### src/rtl/matrix_pkg.sv
// Shared types and constants for the display-matrix datapath.
package matrix_pkg;

    localparam int unsigned WORD_W = 14;

    typedef enum logic [2:0] {
        StIdle,
        StFetch,
        StLoad,
        StWait,
        StGap,
        StDone
    } seq_state_e;

endpackage

### src/rtl/upcntr.sv
// Generic N-bit up-counter with synchronous clear and count enable.
module upcntr #(
    parameter int unsigned N = 4
) (
    input  logic         clk,
    input  logic         reset,
    input  logic         clr,
    input  logic         en,
    output logic [N-1:0] q
);

    always_ff @(posedge clk) begin
        if (!reset) begin
            q <= '0;
        end else if (clr) begin
            q <= '0;
        end else if (en) begin
            q <= q + {{(N-1){1'b0}}, 1'b1};
        end
    end

endmodule

### src/rtl/display_word_sequencer.sv
// Walks the frame RAM word by word, handing each word to the serializer and
// waiting for it to be taken before moving on after a configurable idle gap.
module display_word_sequencer
    import matrix_pkg::*;
#(
    parameter int unsigned N_WORDS = 64,
    parameter int unsigned GAP     = 4,
    parameter int unsigned AW      = $clog2(N_WORDS)
) (
    input  logic              clk,
    input  logic              reset,
    input  logic              start,
    input  logic              abort,
    input  logic              wrpulse,
    input  logic [WORD_W-1:0] rddata,
    output logic [AW-1:0]     rdaddr,
    output logic [WORD_W-1:0] chpdata,
    output logic              init,
    output logic              wrreset,
    output logic              busy,
    output logic              done
);

    localparam logic [AW-1:0] LastAddr = AW'(N_WORDS - 1);
    // GAP of 0 or 1 both spend a single cycle in StGap.
    localparam logic [3:0]    GapLast  = (GAP == 0) ? 4'd0 : 4'(GAP - 1);

    seq_state_e state_q;
    logic [3:0] gap_cnt;
    logic       gap_clr;
    logic       gap_en;
    logic       gap_last;

    assign gap_clr  = (state_q != StGap);
    assign gap_en   = (state_q == StGap);
    assign gap_last = (gap_cnt == GapLast);

    upcntr #(
        .N(4)
    ) u_gap_cnt (
        .clk  (clk),
        .reset(reset),
        .clr  (gap_clr),
        .en   (gap_en),
        .q    (gap_cnt)
    );

    always_ff @(posedge clk) begin
        if (!reset) begin
            state_q <= StIdle;
            rdaddr  <= '0;
            chpdata <= '0;
            init    <= 1'b0;
            wrreset <= 1'b0;
            busy    <= 1'b0;
            done    <= 1'b0;
        end else begin
            init    <= 1'b0;
            wrreset <= 1'b0;
            done    <= 1'b0;
            if (abort) begin
                state_q <= StIdle;
                rdaddr  <= '0;
                busy    <= 1'b0;
            end else begin
                case (state_q)
                    StIdle: begin
                        if (start) begin
                            state_q <= StFetch;
                            rdaddr  <= '0;
                            busy    <= 1'b1;
                        end
                    end
                    StFetch: state_q <= StLoad;
                    // RAM data for rdaddr is valid now; present it with the load strobes.
                    StLoad: begin
                        chpdata <= rddata;
                        init    <= 1'b1;
                        wrreset <= 1'b1;
                        state_q <= StWait;
                    end
                    StWait: begin
                        if (wrpulse) begin
                            if (rdaddr == LastAddr) begin
                                state_q <= StDone;
                                done    <= 1'b1;
                                busy    <= 1'b0;
                                rdaddr  <= '0;
                            end else begin
                                state_q <= StGap;
                            end
                        end
                    end
                    StGap: begin
                        if (gap_last) begin
                            rdaddr  <= rdaddr + AW'(1);
                            state_q <= StFetch;
                        end
                    end
                    StDone:  state_q <= StIdle;
                    default: state_q <= StIdle;
                endcase
            end
        end
    end

endmodule

### config.mk
export PLATFORM = ihp-sg13g2
export DESIGN_NAME = display_word_sequencer
export DESIGN_NICKNAME = d
export VERILOG_FILES = /design/src/rtl/matrix_pkg.sv /design/src/rtl/upcntr.sv /design/src/rtl/display_word_sequencer.sv
export SDC_FILE = /design/constraint.sdc
export NUM_CORES = 1
export LEC_CHECK = 0
export BUFFER_PORTS_ARGS = -buffer_cell sg13g2_buf_2
export CAP_MARGIN = 20
export CORE_MARGIN = 20
export CORE_UTILIZATION = 30
export DETAILED_ROUTE_END_ITERATION = 16
export GPL_TIMING_DRIVEN = 1
export HOLD_SLACK_MARGIN = 0.02
export SETUP_SLACK_MARGIN = 0.15
export SYNTH_ARGS = -nofsm -noshare
export SYNTH_HDL_FRONTEND = slang
export SYNTH_SLANG_ARGS = --single-unit
### constraint.sdc
create_clock -name clk -period 1.3 [get_ports clk]
set_clock_uncertainty 0.05 [all_clocks]
set_input_delay 0.13 -clock clk [delete_from_list [all_inputs] [get_ports clk]]
set_output_delay 0.13 -clock clk [all_outputs]
set_load 0.005 [all_outputs]
==> key figures <==
Outcome
  – Status: finished, final reports clean

Timing
  – Final Max Tran Viols: 0
  – Max_slew headroom: 90.68%
  – Minimum clock period after layout: 1.101 ns
  – Tcrit/Tclk final: 84.66%
  – Worst-Margin Slew: 0.2337 ns
  – Total Neg Setup Slack: 0 ns
  – Max-fanout violation count: 0
  – Fmax achieved: 908.7 MHz
  – Unrepaired setup endpoints after global routing: true
  – Final hold slack: 0.05942 ns
  – Final Setup Violations: 0
  – Hold Vio Cnt, Final: 0

Yosys
  – Syn avg cell area: 19.08 µm²
  – Yosys warns: 1
  – Syn Inst Count: 134
  – Synth area leaders: dfrbpq_1 (57%), mux2_1 (9.9%), and2_1 (7.5%)
  – Top-area cell type share of the netlist area: 57.49%
  – Sequential area share after synthesis: 57.49%
  – Count of cell types in the netlist: 30
  – Mapped cell area: 2556 µm²
  – Largest area contributor in the netlist: dfrbpq_1
  – Yosys reg bits: 30

CTS
  – Total CTS buffers: 9
  – CTS tree: done
  – Number of hold buffers added after CTS: 0
  – Clock root cell: buf_4
  – Max clock buf depth: 2
  – CTS Sinks: 30
  – CTS clk-pin slew, worst paths: 0.04 ns
  – Worst-Skew Late Latency: 0.23 ns
  – H-tree Lvls: 3

Global route
  – Via count of the first global-routing pass: 1,190
  – Initial antenna violation count: 0
  – GRT Total Usage: 3.938%
  – First-pass GRT wire length: 7.264 mm
  – GR Overflow Total: 0
  – Largest net degree at the start of global routing: 9

Drt
  – Length of routed wiring on Metal2: 2.495 mm
  – Vias/cell: 4.849
  – Metal4 WL: 53 µm
  – Pre-antenna DRT Iters: 4
  – DRC viols: 0
  – Vias after detailed routing: 1,154
  – Final antenna-violating net count: 0
  – Drt initial violations: 29
  – Post-DR wirelength/cell: 20.95 µm
  – Total Routed Length: 4.986 mm
  – Routed wl Metal3: 2.437 mm

Worst setup path
  – Worst setup path startpoint: rdaddr[3]$_SDFFE_PP0P_
  – CP Class: reg2reg
  – Reg2reg start: rdaddr[3]$_SDFFE_PP0P_
  – CP required: 1.35 ns
  – CP endpoint kind: flop
  – Critical Path Source Type: flop
  – Crit Path Max Fanout: 6
  – Critical Path AT: 1.15 ns
  – RR Endpoint: rdaddr[3]$_SDFFE_PP0P_
  – R2R depth: 6
  – Reg-to-reg slack, setup: 0.20 ns

Layout
  – Antenna diode count: 0
  – Fillers: 506
  – Layout area overhead: 36.41%
  – Final Net Count: 252
  – Share of layout cells above drive strength 1: 28.15%

Floorplan
  – Floorplan core area: 7971 µm²
  – Tap cells: 0
  – Initial Util: 32.07%
  – Rows: 23
  – Die Wd: 132.3 µm
  – I/O pin count: 43
  – Die Area: 17,510 µm²
  – Die Ht: 132.3 µm

Place
  – Port Buf Inserts: 42
  – Post-DP HPWL: 3.749 mm
  – Routability congestion estimate: 0.5056

Min path
  – Worst hold path startpoint: start
  – Hold Path Depth: 3
  – Hold worst-path end: busy$_SDFFE_PP0P_
  – Worst hold path type: in2reg

Power and ir drop
  – Lkg Pwr: 292.6 nW
  – Worst vdd ir: 2.699 mV
  – P per Cell Area: 540.5 nW/µm²

Job
  – Max-cap violations: 0
-- Yosys cell counts --
master	n
nand2_1	12
nor2b_2	1
nor2_1	9
nor4_1	1
buf_1	4
o21ai_1	3
a21o_1	2
xor2_1	1
a221oi_1	2
mux2_2	1
and4_2	1
a21oi_1	7
a22oi_1	1
nand3_1	2
and3_1	1
nand3b_1	1
or3_1	1
or2_2	1
xnor2_1	2
and2_1	21
nor3_1	4
nor2_2	1
inv_1	4
nand2b_1	2
mux2_1	14
buf_2	1
nand4_1	2
tiehi	1
dfrbpq_1	30
nor2b_1	1
-- critical path, stage by stage (launching register included) --
cell and delay [ns]:
dfrbpq_2 0.20, and4_2 0.19, nand3_1 0.09, a221oi_1 0.14
buf_2 0.13, a21o_1 0.11, a21oi_1 0.06
-- placed cells by master, fill, tap and decap left out, drive strengths merged, types with 2 or more instances in the layout --
cell / Yosys / final
nor2: 10 / 10
nor2b: 2 / 2
buf: 5 / 78
inv: 4 / 6
nand4: 2 / 2
dfrbpq: 30 / 30
a21oi: 7 / 7
o21ai: 3 / 3
xnor2: 2 / 2
nor3: 4 / 4
mux2: 15 / 15
nand2b: 2 / 2
nand3: 2 / 2
a21o: 2 / 2
and2: 21 / 21
tiehi: 1 / 30
nand2: 12 / 12
a221oi: 2 / 2
-- metal layers --
metal   global-route usage, %  share of wire (%)  vias to the layer above
Metal1                      -                  -                      652
Metal2                  9.015                 50                      490
Metal3                  6.959                 49                       12
Metal4                      0                1.1                        0
Metal5                      0                  0                        -
-- where the power goes --
part           total (mW)  internal [mW]  switching [mW]
Clock               0.543          0.300           0.243
Combinational      0.0796         0.0387          0.0409
Sequential           1.26           1.26         0.00368
Total                1.88           1.60           0.287
-- registers in the layout (all words and copies together), names as in the netlist --
signal / cells
rdaddr: 6
wrreset: 1
busy: 1
u_gap_cnt.q: 4
state_q: 3
chpdata: 14
done: 1
-- logic make-up after synthesis --
group	share of synthesized area, %
AOI/OAI and AO/OA	6.102
muxes	10.72
DFF	57.49
xor gates and xnor gates	1.703
other	0.2839
and+or+nand+nor	21.36
buffers and inverters	2.342
-- cell type report --
type                    count  area (µm²)  area share [%]
clock buffers              14       166.9           4.787
multi-input cells          94        1027           29.45
flip-flops and latches     30        1479           42.40
repair buffers             64       564.3           16.18
tie cells                  30       217.7           6.243
clock inverters             2       10.89          0.3122
inverters                   4       21.77          0.6243
-- worst max path at each step --
stage | endpoint | cells past startpoint | slack [ns]
2_1_floorplan | rdaddr[5]$_SDFFE_PP0P_ | 5 | 0.1
3_3_place_gp | rdaddr[3]$_SDFFE_PP0P_ | 6 | 0.13
3_5_place_dp | rdaddr[3]$_SDFFE_PP0P_ | 6 | 0.1
4_1_cts | rdaddr[3]$_SDFFE_PP0P_ | 6 | 0.14
5_1_grt | rdaddr[3]$_SDFFE_PP0P_ | 6 | 0.12
6_report | rdaddr[3]$_SDFFE_PP0P_ | 6 | 0.20
-- metrics by stage --
stage / power [mW] / util (%) / setup slack (ns) / cell area (µm²) / cells
floorplan: 1.314 / - / 0.09585 / 2769 / 163
global placement: 1.348 / 39.95 / 0.1306 / 3184 / 208
detailed placement: 1.348 / 39.95 / 0.09563 / 3184 / 208
CTS: 1.901 / 42.55 / 0.1415 / 3391 / 226
global route: 1.955 / 43.75 / 0.1221 / 3487 / 238
finish: 1.885 / 43.75 / 0.1995 / 3487 / 238
-- timing repair --
item	CTS	global route
gates cloned	0	0
setup endpoints to repair	15	14
setup buffers	2	12
pin swaps	1	4
resized for setup	3	4
Note: power is estimated with default switching activity, not from simulation.
